**config.mk**
```make
export PLATFORM = asap7
export DESIGN_NAME = selec_contador_param
export DESIGN_NICKNAME = d
export VERILOG_FILES = /design/src/rtl/selec_cnt_pkg.sv /design/src/rtl/selec_cnt_presc.sv /design/src/rtl/selec_contador_param.sv
export SDC_FILE = /design/constraint.sdc
export NUM_CORES = 1
export LEC_CHECK = 0
export BUFFER_PORTS_ARGS = -buffer_cell BUFx4_ASAP7_75t_R
export CORE_ASPECT_RATIO = 0.8
export CORE_MARGIN = 1
export CORE_UTILIZATION = 51
export CORNER = TC
export DETAILED_ROUTE_END_ITERATION = 8
export GPL_TIMING_DRIVEN = 0
export PLACE_DENSITY = 0.83
export SYNTH_ARGS = -nofsm -noshare
export SYNTH_HDL_FRONTEND = slang
export SYNTH_SLANG_ARGS = --single-unit
```
**constraint.sdc**
```tcl
# times in ps, capacitances in fF
create_clock -name CLK -period 260 [get_ports CLK]
set_clock_uncertainty 10 [all_clocks]
set_input_delay 52 -clock CLK [delete_from_list [all_inputs] [get_ports CLK]]
set_output_delay 52 -clock CLK [all_outputs]
set_load 0.5 [all_outputs]
```
**src/rtl/selec_cnt_pkg.sv**
```systemverilog
// ============================================================================
// Module  : selec_cnt_pkg
// Brief   : Shared types and constants for the parametrised selector counter.
// Revision: 1.0 - initial release
// ============================================================================
`default_nettype none

package selec_cnt_pkg;

  // Counter control states
  typedef enum logic [1:0] {
    IDLE = 2'd0,
    RUN  = 2'd1,
    DONE = 2'd2
  } state_e;

  // Count direction, captured at start
  localparam logic DIR_UP   = 1'b0;
  localparam logic DIR_DOWN = 1'b1;

  // Terminal behaviour, captured at start
  localparam logic MODE_WRAP    = 1'b0;
  localparam logic MODE_ONESHOT = 1'b1;

endpackage

`default_nettype wire

```
**src/rtl/selec_cnt_presc.sv**
```systemverilog
// ============================================================================
// Module  : selec_cnt_presc
// Brief   : Prescaler tick generator; tick is high on the CE cycle where the
//           counter step is allowed (once every presc+1 CE cycles in RUN).
// Revision: 1.0 - initial release
// ============================================================================
`default_nettype none

module selec_cnt_presc #(
  parameter int unsigned PRESC_W = 4
) (
  input  logic               clk,
  input  logic               rst_n,
  input  logic               ce,
  input  logic               clr,
  input  logic               run,
  input  logic [PRESC_W-1:0] presc,
  output logic               tick
);

  logic [PRESC_W-1:0] pcnt_q;

  // >= keeps the divider from running away if presc is lowered mid-run
  assign tick = (pcnt_q >= presc);

  // Divider counter: cleared on start/stop, counts only while running
  always_ff @(posedge clk or negedge rst_n) begin
    if (!rst_n) begin
      pcnt_q <= '0;
    end else if (ce) begin
      if (clr) begin
        pcnt_q <= '0;
      end else if (run) begin
        pcnt_q <= tick ? '0 : pcnt_q + 1'b1;
      end
    end
  end

endmodule

`default_nettype wire

```
**src/rtl/selec_contador_param.sv**
```systemverilog
// ============================================================================
// Module  : selec_contador_param
// Brief   : Start/stop counter with programmable limit, up/down direction,
//           wrap or one-shot mode, terminal-count and status flags.
//           Optional prescaler enabled by defining SELEC_CNT_PRESCALE_EN.
// Revision: 1.0 - initial release
// ============================================================================
`default_nettype none

module selec_contador_param
  import selec_cnt_pkg::*;
#(
  parameter int unsigned WIDTH   = 5,
  parameter int unsigned PRESC_W = 4
) (
  input  logic               CLK,
  input  logic               RESET,
  input  logic               CE,
  input  logic               start,
  input  logic               stop,
  input  logic               mode_down,
  input  logic               one_shot,
  input  logic [WIDTH-1:0]   limit,
`ifdef SELEC_CNT_PRESCALE_EN
  input  logic [PRESC_W-1:0] presc,
`endif
  output logic [WIDTH-1:0]   cnt,
  output logic               tc,
  output logic               busy,
  output logic               done
);

  if (WIDTH < 1 || PRESC_W < 1) begin : g_param_check
    $error("selec_contador_param: WIDTH and PRESC_W must be at least 1");
  end

  state_e           state_q, state_d;
  logic [WIDTH-1:0] cnt_q, cnt_d;
  logic [WIDTH-1:0] lim_q, lim_d;
  logic             dir_q, dir_d;
  logic             os_q, os_d;
  logic             tick_w;
  logic [WIDTH-1:0] term_w;
  logic [WIDTH-1:0] reload_w;
  logic             at_term_w;

`ifdef SELEC_CNT_PRESCALE_EN
  selec_cnt_presc #(
    .PRESC_W (PRESC_W)
  ) u_presc (
    .clk   (CLK),
    .rst_n (RESET),
    .ce    (CE),
    .clr   (start | stop),
    .run   (state_q == RUN),
    .presc (presc),
    .tick  (tick_w)
  );
`else
  assign tick_w = 1'b1;
`endif

  // Terminal is the limit when counting up and zero when counting down
  assign term_w    = (dir_q == DIR_DOWN) ? '0 : lim_q;
  assign reload_w  = (dir_q == DIR_DOWN) ? lim_q : '0;
  assign at_term_w = (cnt_q == term_w);

  // Next-state and count: stop beats start, start beats stepping
  always_comb begin
    state_d = state_q;
    cnt_d   = cnt_q;
    lim_d   = lim_q;
    dir_d   = dir_q;
    os_d    = os_q;
    if (CE) begin
      if (stop) begin
        state_d = IDLE;
      end else if (start) begin
        state_d = RUN;
        lim_d   = limit;
        dir_d   = mode_down;
        os_d    = one_shot;
        cnt_d   = (mode_down == DIR_DOWN) ? limit : '0;
      end else if (state_q == RUN && tick_w) begin
        if (at_term_w) begin
          if (os_q == MODE_ONESHOT) begin
            state_d = DONE;
          end else begin
            cnt_d = reload_w;
          end
        end else if (dir_q == DIR_DOWN) begin
          cnt_d = cnt_q - 1'b1;
        end else begin
          cnt_d = cnt_q + 1'b1;
        end
      end
    end
  end

  // State, count and captured configuration registers
  always_ff @(posedge CLK or negedge RESET) begin
    if (!RESET) begin
      state_q <= IDLE;
      cnt_q   <= '0;
      lim_q   <= '0;
      dir_q   <= DIR_UP;
      os_q    <= MODE_WRAP;
    end else begin
      state_q <= state_d;
      cnt_q   <= cnt_d;
      lim_q   <= lim_d;
      dir_q   <= dir_d;
      os_q    <= os_d;
    end
  end

  assign cnt  = cnt_q;
  assign busy = (state_q == RUN);
  assign done = (state_q == DONE);
  assign tc   = (state_q == RUN) && at_term_w && tick_w;

endmodule

`default_nettype wire

```
After elaboration in Yosys (flattened, before gate mapping)
Cells that the tools add are included.
{ "op_classes": {"add_sub_neg": 2, "n_eq_ne": 4, "n_mux": 13, "bitwise_logic": 1, "n_reduce_logical": 8} }
{ "op_table": {"columns": ["op", "n"], "rows": [
  ["5-bit 2-to-1 mux", 8],
  ["2-bit 2-to-1 mux", 5],
  ["3-bit nonzero test", 3],
  ["4-bit AND reduction", 2],
  ["5-bit by 1-bit adder with 5-bit output, second input constant", 1],
  ["5-bit == test", 1],
  ["5-bit by 1-bit subtractor with 5-bit output, second input constant", 1],
  ["3-bit != test, second input constant", 1],
  ["3-bit AND reduction", 1],
  ["2-bit by 1-bit == test with 1-bit output, second input constant", 1],
  ["2-bit == test, second input constant", 1],
  ["2-bit nonzero test", 1],
  ["1-bit logical AND", 1],
  ["1-bit inverter", 1]
]} }
{ "totals": {"reg_bits": 14, "input_bits": 12, "word_cells": 33} }

Logic depth before layout (Yosys ltp)
Gate-level depths: netlist of run 1.
{ "logic_depth": {"depth_word": 6, "mapped_depth": 7, "ltp_nobuf": 7} }

Least setup slack after synthesis of run 1
No wires, ideal clock.
{ "synth_timing": {"kind": "reg2reg", "startpoint": "register cnt_q[0], in the netlist cnt[0]", "endpoint": "register cnt_q[4], in the netlist cnt[4]", "setup_time_ps": 26.1, "arrival_ps": 270.0, "setup_slack_ps": -46.1, "path_stages_with_launch": 8, "path_cell_list": "DFFASRHQNx1 > FAx1 > INVx1 > AND4x1 > OR3x1 > AO221x1 > OA211x2 > OAI21x1"} }
{ "synth_via": {"elab_chain_cells": 5} }
{ "synth_lines": {"columns": ["item", "line_no", "source"], "rows": [
  ["start: declaration", "selec_contador_param.sv:38", "logic [WIDTH-1:0] cnt_q, cnt_d;"],
  ["start signal: assignment", "selec_contador_param.sv:110", "cnt_q <= cnt_d;"],
  ["5-bit by 1-bit adder with 5-bit output / 5-bit by 1-bit subtractor with 5-bit output (equally long branches)", "selec_contador_param.sv:94, selec_contador_param.sv:92", null],
  ["5-bit 2-to-1 mux", "selec_contador_param.sv:91", "end else if (dir_q == DIR_DOWN) begin"],
  ["5-bit 2-to-1 mux", "selec_contador_param.sv:85", "if (at_term_w) begin"],
  ["5-bit 2-to-1 mux", "selec_contador_param.sv:84", "end else if (state_q == RUN && tick_w) begin"],
  ["5-bit 2-to-1 mux", "selec_contador_param.sv:78", "end else if (start) begin"]
]} }
Parallel ways exist; a longest one is shown, timed or not. The select of a mux whose other input is x is not followed.
A chain may end at the register's enable or synchronous reset.

Worst setup path after layout of run 1
{ "layout_timing": {"startpoint": "register dir_q", "endpoint": "output port tc"} }
{ "layout_via": {"elab_chain_cells": 3} }
{ "layout_lines": {"columns": ["item", "line_no", "source"], "rows": [
  ["start: declaration", "selec_contador_param.sv:40", "logic dir_q, dir_d;"],
  ["start signal: assignment", "selec_contador_param.sv:112", "dir_q <= dir_d;"],
  ["5-bit 2-to-1 mux", "selec_contador_param.sv:64", "assign term_w = (dir_q == DIR_DOWN) ? '0 : lim_q;"],
  ["5-bit == test", "selec_contador_param.sv:66", "assign at_term_w = (cnt_q == term_w);"],
  ["1-bit logical AND", "selec_contador_param.sv:120", "assign tc = (state_q == RUN) && at_term_w && tick_w;"],
  ["end: declaration", "selec_contador_param.sv:28", "output logic tc,"]
]} }
No other way between the ends.

==> run metrics, run 1 <==
vias in the first global route=approximately 1200; DR vias/cell=approximately 6.5; Data arrival, critical path=271 ps; # port buffers=18; final setup margin=-73.40 ps; reg2reg path depth=8; DR DRC count=0; gr usage total=7.953%; hold_ws=around 12 ps; Synth Instances=~120; CTS clk-pin slew, worst paths=26 ps; fin nets=about 180; Final GP Congestion=~0.5; Chip Width=8.320 µm; I/O pin cnt=20; mean post-synth cell area=approximately 0.14 µm²; worst setup path start=dir_q; footprint of the multi-input gates=just under 10 µm²; Storage cell area=between 5 and 6 µm²; Post-synth top cells=14 x DFFASRHQNx1, 12 x INVx1, 10 x AO21x1; CTS sink count=14; die height=between 7 and 8 µm; die area=between 50 and 60 µm²; Pre-Repair DR Iteration Count=3; Required @ worst endpoint=between 150 and 200 ps; setup tns final=-417.9 ps; sequential share of the synthesized area=roughly a third; RR Startpoint=dir_q; ant diodes=0; xor and xnor fraction of the mapped netlist area=under 10%; combinational family with the most area after synthesis=simple AND/OR/NAND/NOR gates; crit path time final=333.4 ps; Hold Path Class=input pin to async pin; clk buf depth=2; vias=approximately 1300; layout cell share with drive strength beyond 1=41.92%; Slew headroom=approximately four fifths; largest net degree at the start of global routing=15; fin crit share=128.2%; nature of the critical path startpoint=flip-flop; post-synthesis compound-gate area fraction=23.88%; initial drt markers=28; crit end category=output pin; VDD IR max=3088 µV; Main synth FF type=DFFASRHQNx1; r2r setup slk=-65 ps; Power Density=about 17000 nW/µm²; Crit Reg-Reg Endpoint=cnt[2]; Fmax=2999 MHz; global-route wire length before repair=about 600 µm; H-tree depth=1; Finished Core Util=70.83%; crit path max fanout=7; routed len/inst=1.719 µm; Leak Pwr=between 15 and 20 nW; Clock Latency Late Sink=roughly 43 ps; Inserted Clock Buffers=3; Tightest Pin Transition=approximately 62 ps; clock root buffer=BUFx2; WS Path Type=flip-flop to output pin; Syn. warnings=1; crit path capture=tc; Initial Util=53.54%; Slew Viols, Final=0; Final setup viols=8; post-synthesis register bit count=14; Adder-Cell Fraction of Synth Area=1.252%; top-count cell post-synth=DFFASRHQNx1; GRT overflow=0; simple-gate share of the synthesized area=between 20% and 30%; maxcap violations=0; Cell Area, Synth=16.30 µm²; area leader, netlist=DFFASRHQNx1; HPWL reported at the end of detailed placement=~250 µm; WL final=~350 µm; CTS tree=done; Final Hold Vio Count=0; layout filler cell count=approximately 160; top-area cell type share of the netlist area=approximately 33%; top post-synthesis cells by area=DFFASRHQNx1 33%, OA31x2 6.7%, AO21x1 5.4%; failing checks=setup timing; Core Region=around 30 µm²; ys async rst share=between 90% and 100%; pre-CTS setup slack=-58.93 ps; Core Rows=18; Synth cell types=35; remaining antenna violation count=0; area grow syn2layout=32.29%; run status=finished, violations left; RSZ-0062 raised after global routing=yes
## repair_timing
action / in CTS / in global routing
hold endpoints to repair: 14 / 0
hold buffers: 1 / 0
gates resized for setup: 3 / 0
pin swaps: 10 / 3
setup buffers: 12 / 1
endpoints found under the setup margin: 8 / 8
## worst max-delay path, cell delays in order (launching register included)
cell and delay, ps:
DFFASRHQNx1 76, BUFx6f 29, XOR2x1 26, OAI22x1 26, NOR3x2 27, AND3x1 25, BUFx4f 18
## layout make-up
class | instances | area share (%)
plain buffers | 5 | 2.907
inverters | 16 | 3.786
clock buffers | 4 | 1.826
well taps | 36 | 4.868
multi-input cells | 82 | 44.96
repair buffers | 32 | 14.20
flip-flops and latches | 14 | 24.61
tie cells | 14 | 2.840
## metal layers
metal  wire length (µm)  global-route usage, %  up-vias
M4                   50                  3.214       15
M3                  169                  14.94      106
M6                    0                      0        0
M5                   10                  2.110        0
M1                    -                      -      496
M7                    0                      0        -
M2                  119                  18.85      702
## flip-flops by register name (all words and copies together), names as in the netlist
| signal | cells |
|---|---|
| os_q | 1 |
| lim_q | 5 |
| dir_q | 1 |
| cnt | 5 |
| state_q | 2 |
## placed cells by master (no fill, tap or decap), types with 2 or more instances in the layout
cell         synthesis  routed
BUFx4                0      17
DFFASRHQNx1         14      14
TIEHIx1              1      14
BUFx3                0      13
INVx1               12      12
AO21x1              10      10
NOR2x1               9       9
OR3x1                8       8
AND2x2               7       6
AND3x1               6       6
AO32x1               5       5
BUFx2                1       5
OA31x2               5       5
XNOR2x2              4       4
OAI21x1              4       4
AND4x1               4       4
BUFx6f               3       3
INVx2                2       2
INVx4                2       2
AND2x4               1       2
XOR2x1               2       2
BUFx4f               1       2
NAND2x1              2       2
OR4x2                2       2
## cell families after synthesis
family	Yosys count
adder cells (fa/ha/maj)	1
AO/OA/AOI/OAI	30
XOR/XNOR	7
buffers and inverters	21
flip-flops	14
AND/OR/NAND/NOR	44
other	1
## metrics by stage
stage               power [mW]  cells  instance area, µm²
detailed placement      0.2894    185               19.76
finish                  0.3705    203               21.56
CTS                     0.3656    202               21.48
global route            0.3832    203               21.56
global placement        0.2879    185               19.76
floorplan               0.2504    131               16.87
## worst min path at each step
stage | start | slack (ps) | endpoint | depth (start not counted)
floorplan | RESET | 21 | cnt[0] | 0
global placement | RESET | 48 | lim_q[1] | 1
detailed placement | RESET | 49 | lim_q[1] | 1
CTS | RESET | 12 | lim_q[1] | 2
global route | RESET | 11 | lim_q[1] | 2
finish | RESET | 12 | lim_q[1] | 2
## where the power goes
part           total, mW  leakage, nW  switching (mW)  internal (mW)
registers         0.0971         2.41          0.0225         0.0745
clock network     0.0458        0.443          0.0211         0.0247
logic              0.228         13.0          0.0988          0.129
total              0.370         15.8           0.142          0.228
Power figures use the tool's default switching activity.
==> run 2: changes to the inputs <==
--- a/config.mk
+++ b/config.mk
@@ -5,14 +5,14 @@
 export SDC_FILE = /design/constraint.sdc
 export NUM_CORES = 1
 export LEC_CHECK = 0
-export BUFFER_PORTS_ARGS = -buffer_cell BUFx4_ASAP7_75t_R
 export CORE_ASPECT_RATIO = 0.8
-export CORE_MARGIN = 1
-export CORE_UTILIZATION = 51
+export CORE_MARGIN = 1.2
+export CORE_UTILIZATION = 56
 export CORNER = TC
 export DETAILED_ROUTE_END_ITERATION = 8
+export DONT_BUFFER_PORTS = 1
 export GPL_TIMING_DRIVEN = 0
-export PLACE_DENSITY = 0.83
+export PLACE_DENSITY = 0.88
 export SYNTH_ARGS = -nofsm -noshare
 export SYNTH_HDL_FRONTEND = slang
 export SYNTH_SLANG_ARGS = --single-unit
==> run metrics, run 2 (same netlist as run 1, synthesis figures left out) <==
final design area excluding fillers=20.21 µm² (-6.3%); die height=7.225 µm (+2.4%); nature of the critical path startpoint=flip-flop; crit path time final=322.7 ps (-10.74 ps); Final GP Congestion=0.5206 (+3.5%); hold_ws=2.138 ps (-9.768 ps); routed len/inst=1.953 µm (+14%); vias=1332 (+0.99%); Hold Path Depth=2; initial drt markers=50 (+79%); Final Hold Vio Count=0 (unchanged); Slew headroom=80.65% (about the same); gr usage total=8.013% (+0.060 points); Inserted Clock Buffers=3 (unchanged); Clock Latency Late Sink=44 ps (about the same); Seq pwr share=26.9% (+0.7 points); Slew Viols, Final=0 (unchanged); Core Region=27.26 µm² (-10%); CTS sink count=14 (unchanged); global-route wire length before repair=599 µm (+2.2%); fin crit share=124.1% (-4.1 points); CP Buf/Inv Count=1 (-1); GRT overflow=0 (unchanged); Chip Width=8.431 µm (+1.3%); Clk pwr share=13.5% (+1.1 points); DR DRC count=0 (unchanged); reg2reg path depth=8 (unchanged); die area=60.91 µm² (+3.8%); I/O pin cnt=20 (unchanged); Pre-Repair DR Iteration Count=4 (+1); fin nets=170 (-6.1%); Int Pwr=0.2110 mW (-7.4%); Top delay family on crit path=flip-flops; r2r setup slk=-59 ps (+6 ps); RSZ-0062 raised after global routing=yes; net switching power figure=0.1413 mW (-0.77%); area grow syn2layout=23.97%; Required @ worst endpoint=198 ps (about the same); Final setup viols=8 (unchanged); CTS clk-pin slew, worst paths=28 ps (about the same); WS Path Type=flip-flop to output pin; commonest non-fill, non-tap cells in the layout=14 x DFFASRHQNx1, 14 x TIEHIx1, 13 x BUFx2, 12 x INVx1, 11 x BUFx3; VDD IR max=2976 µV (-3.6%); Initial Util=59.78% (+6.2 points); WL final=371 µm (+6.3%); final setup margin=-62.66 ps (+10.74 ps); Net Sw Frac=40.11% (+1.7 points); clock root buffer=BUFx2; RR Startpoint=dir_q; crit path max fanout=7 (unchanged); failing checks=setup timing; crit end category=output pin; Fmax=3099 MHz (+3.3%); # port buffers=0 (-18); maxcap violations=0 (unchanged); CTS tree=done; clk buf depth=2 (unchanged); Power Density=17440 nW/µm² (+1.5%); placed cell areas=17.86 µm² (-9.6%); Leak Pwr=13.90 nW (-12%); CP Cell Sequence=BUFx6f -> XOR2x1 -> OAI22x1 -> NOR3x2 -> AND3x1; Hold Path Class=input pin to flip-flop; largest net degree at the start of global routing=15 (unchanged); layout cell share with drive strength beyond 1=37.82% (-4.1 points); Core Rows=17 (-1); run status=finished, violations left; combinational group share of total power=59.6% (-1.8 points); Tightest Pin Transition=61.93 ps (-0.02634 ps); ant diodes=0 (unchanged); Slowest-stage cell, CP=DFFASRHQNx1; layout filler cell count=104 (-34%); stages on the worst setup path=5 (-1); H-tree depth=1 (unchanged); remaining antenna violation count=0 (unchanged); Data arrival, critical path=261 ps (-11 ps); critical path's largest stage delay=79 ps (+4 ps); HPWL reported at the end of detailed placement=256 µm (+3.8%); worst hold start=CE; vias in the first global route=1257 (+4.9%); DR vias/cell=7.011 (+7.9%); Crit Reg-Reg Endpoint=cnt[4]; Hold Path Sink=state_q[1]
run 2: cell types whose count changed in the layout (fill, tap and decap cells not counted), sizes merged:
| cell | previous run | this run |
|---|---|---|
| BUF | 41 | 30 |
run 2: timing repair:
action	CTS	global route
hold buffers	8	1
setup buffers	11	1
endpoints found under the hold margin	20	1
pin swaps	8	4
gates resized for setup	2	0
endpoints found under the setup margin	8	8
run 2: power groups by stage:
stage | registers, mW | logic (mW) | clock network, mW
CTS | 0.0941 | 0.204 | 0.0464
global route | 0.0958 | 0.218 | 0.0487
finish | 0.0949 | 0.210 | 0.0474
global placement | 0.103 | 0.162 | 0
detailed placement | 0.104 | 0.164 | 0
floorplan | 0.100 | 0.150 | 0
run 2: metal layers:
metal / part of all wire (%) / GRT usage [%] / routed length (µm)
M2: 31 / 17.02 / 114
M3: 50 / 16.78 / 187
M4: 14 / 2.142 / 51
M5: 4.6 / 3.155 / 17
M7: 0 / 0 / 0
M6: 0 / 0 / 0
run 2: worst max-delay path by stage:
stage / from / end / slack, ps
6_report: dir_q / tc / -63
5_1_grt: dir_q / tc / -71
4_1_cts: dir_q / tc / -59
3_5_place_dp: dir_q / cnt[1] / -59
3_3_place_gp: cnt[0] / cnt[4] / -57
2_1_floorplan: cnt[0] / cnt[4] / -42
run 2: cell type report:
type / count / area, µm² / share of cell area [%]
Clock buffer: 4 / 0.3937 / 1.948
Multi-Input combinational cell: 82 / 9.696 / 47.98
Timing Repair Buffer: 21 / 1.764 / 8.730
Buffer: 5 / 0.6269 / 3.102
Sequential cell: 14 / 5.307 / 26.26
Inverter: 16 / 0.8165 / 4.040
Tie cell: 14 / 0.6124 / 3.030
Tap cell: 34 / 0.9914 / 4.906
run 2: metrics by stage:
step	TNS [ps]	power, mW	instances	util [%]	worst slack (ps)
3_5_place_dp	-388.0	0.2679	165	65.51	-58.96
2_1_floorplan	-232.8	0.2504	131	-	-42.31
6_report	-418.6	0.3524	190	74.12	-62.66
4_1_cts	-333.5	0.3440	188	73.53	-58.56
3_3_place_gp	-350.1	0.2651	165	65.51	-57.20
5_1_grt	-468.3	0.3624	190	74.12	-70.81
==> run 3: changes to the inputs <==
--- a/config.mk
+++ b/config.mk
@@ -13,6 +13,7 @@
 export DONT_BUFFER_PORTS = 1
 export GPL_TIMING_DRIVEN = 0
 export PLACE_DENSITY = 0.88
+export REMOVE_ABC_BUFFERS = 1
 export SYNTH_ARGS = -nofsm -noshare
 export SYNTH_HDL_FRONTEND = slang
 export SYNTH_SLANG_ARGS = --single-unit
==> run metrics, run 3 (same netlist as run 1, synthesis figures left out) <==
area grow syn2layout=20.22%; Core Rows=17 (unchanged); die height=7.225 µm (unchanged); CTS sink count=14 (unchanged); die area=60.91 µm² (unchanged); CTS tree=done; clk buf depth=2 (unchanged); gr usage total=7.607% (-0.41 points); layout filler cell count=129 (+24%); Slew headroom=42.83% (-38 points); Chip Width=8.431 µm (unchanged); DR WL M3=180 µm (-3.7%); global-route wire length before repair=568 µm (-5.2%); H-tree depth=1 (unchanged); crit end category=flip-flop; WS Path Type=flip-flop to flip-flop; commonest non-fill, non-tap cells in the layout=14 x DFFASRHQNx1, 14 x TIEHIx1, 13 x BUFx3, 12 x BUFx2, 11 x INVx1; Core Region=27.26 µm² (unchanged); Required @ worst endpoint=288 ps (+90 ps); RSZ-0062 raised after global routing=yes; # port buffers=0 (unchanged); M4 WL=46 µm (-9.8%); Slew Viols, Final=0 (unchanged); crit path max fanout=6 (-1); VDD IR max=3062 µV (+2.9%); run status=finished, violations left; Pre-Repair DR Iteration Count=2 (-2); Non-Filler Instances=186 (-2.1%); ant diodes=0 (unchanged); Data arrival, critical path=353 ps (+92 ps); Final setup viols=8 (unchanged); Finished Core Util=71.87% (-2.2 points); Placed Instances=160 (-3.0%); Leak Pwr=13.04 nW (-6.2%); pre-CTS setup slack=-98.79 ps (-39.83 ps); HPWL reported at the end of detailed placement=236.3 µm (-7.7%); largest net degree at the start of global routing=22 (+7); crit path time final=324.7 ps (+2.029 ps); DR vias/cell=6.909 (-1.5%); Storage cell area=5.307 µm² (unchanged); vias=1285 (-3.5%); M2 WL=120 µm (+5.3%); maxcap violations=0 (unchanged); Tightest Pin Transition=182.9 ps (+121.0 ps); layout cell share with drive strength beyond 1=36.84% (-0.98 points); critical path's largest stage delay=72 ps (-8 ps); clock root buffer=BUFx2; CTS clk-pin slew, worst paths=24 ps (-4 ps); Inserted Clock Buffers=3 (unchanged); failing checks=setup timing; Final GP Congestion=0.4826 (-7.3%); DR DRC count=0 (unchanged); nature of the critical path startpoint=flip-flop; fin crit share=124.9% (+0.78 points); Final Hold Vio Count=0 (unchanged); fin nets=167 (-1.8%); Initial Util=59.78% (unchanged); Power Density=16740 nW/µm² (-4.0%); Fmax=3080 MHz (-0.62%); footprint of the multi-input gates=9.696 µm² (unchanged); Slowest-stage cell, CP=DFFASRHQNx1; initial drt markers=20 (-60%); remaining antenna violation count=0 (unchanged); final setup margin=-64.69 ps (-2.029 ps); Clock Latency Late Sink=42 ps (-2 ps); CP Cell Sequence=BUFx6f -> XNOR2x2 -> AND2x4 -> OR3x1 -> OA31x2 -> BUFx3 -> OR3x1 -> OA31x2; Hold Path Class=input pin to flip-flop; WL final=361 µm (-2.7%); GRT overflow=0 (unchanged); vias in the first global route=1177 (-6.4%); I/O pin cnt=20 (unchanged); routed len/inst=1.941 µm (-0.60%)
[run 3: cell types whose count changed in the layout (fill, tap and decap cells not counted)]
cell and change:
BUFx2 -1, INVx1 -1, BUFx8 -1, INVx2 +1, BUFx6f -3, BUFx4f -1, BUFx3 +2
[run 3: worst paths after layout]
kind / startpoint / endpoint / depth (start not counted) / slack (ps)
setup / recovery: dir_q / cnt[2] / 8 / -65
min in group asynchronous: RESET / dir_q / 2 / 15
setup reg to reg: dir_q / cnt[2] / 8 / -65
hold / removal: CE / state_q[1] / 2 / 6
max in group asynchronous: RESET / cnt[1] / 2 / 203
hold reg to reg: state_q[0] / state_q[0] / 2 / 70
[run 3: timing repair]
action	4_1_cts	5_1_grt
resized for setup	3	0
endpoints found under the hold margin	15	10
pin swaps	14	6
hold buffers	2	7
setup buffers	12	2
endpoints found under the setup margin	8	8
[run 3: cell type report]
type,count,share of cell area (%)
Clock buffer,3,1.116
Inverter,16,4.241
Multi-Input combinational cell,82,49.48
Sequential cell,14,27.08
Tap cell,34,5.060
Tie cell,14,3.125
Timing Repair Buffer,23,9.896
[run 3: metrics by stage]
step | cell area [µm²] | hold slack, ps | power [mW] | setup TNS (ps)
after floorplan | 16.24 | 20.84 | 0.2425 | -477.1
after global placement | 17.23 | 21.11 | 0.2560 | -672.5
after detailed placement | 17.23 | 21.09 | 0.2586 | -687.6
after CTS | 18.91 | 0.1245 | 0.3204 | -347.9
after global routing | 19.60 | 3.395 | 0.3399 | -442.6
final | 19.60 | 6.466 | 0.3280 | -388.9
[run 3: critical path, delay by kind of cell, from the launching register on]
kind	cells	cell delay, ps
simple gates	3	83
flops	1	72
compound gates	2	64
buf+inv	2	53
xor+xnor	1	37
[run 3: metal layers]
metal  part of all wire (%)  track usage, %
M7                        0               0
M6                        0               0
M5                      3.6           2.935
M4                       13           2.972
M3                       50           15.48
M2                       33           15.86
[run 3: report_power, final]
part           switching [mW]  total [mW]  internal, mW  leakage (nW)
registers              0.0262       0.101        0.0746          2.41
clock network          0.0196      0.0315        0.0120         0.205
logic                  0.0891       0.196         0.107          10.4
total                   0.135       0.328         0.193          13.0
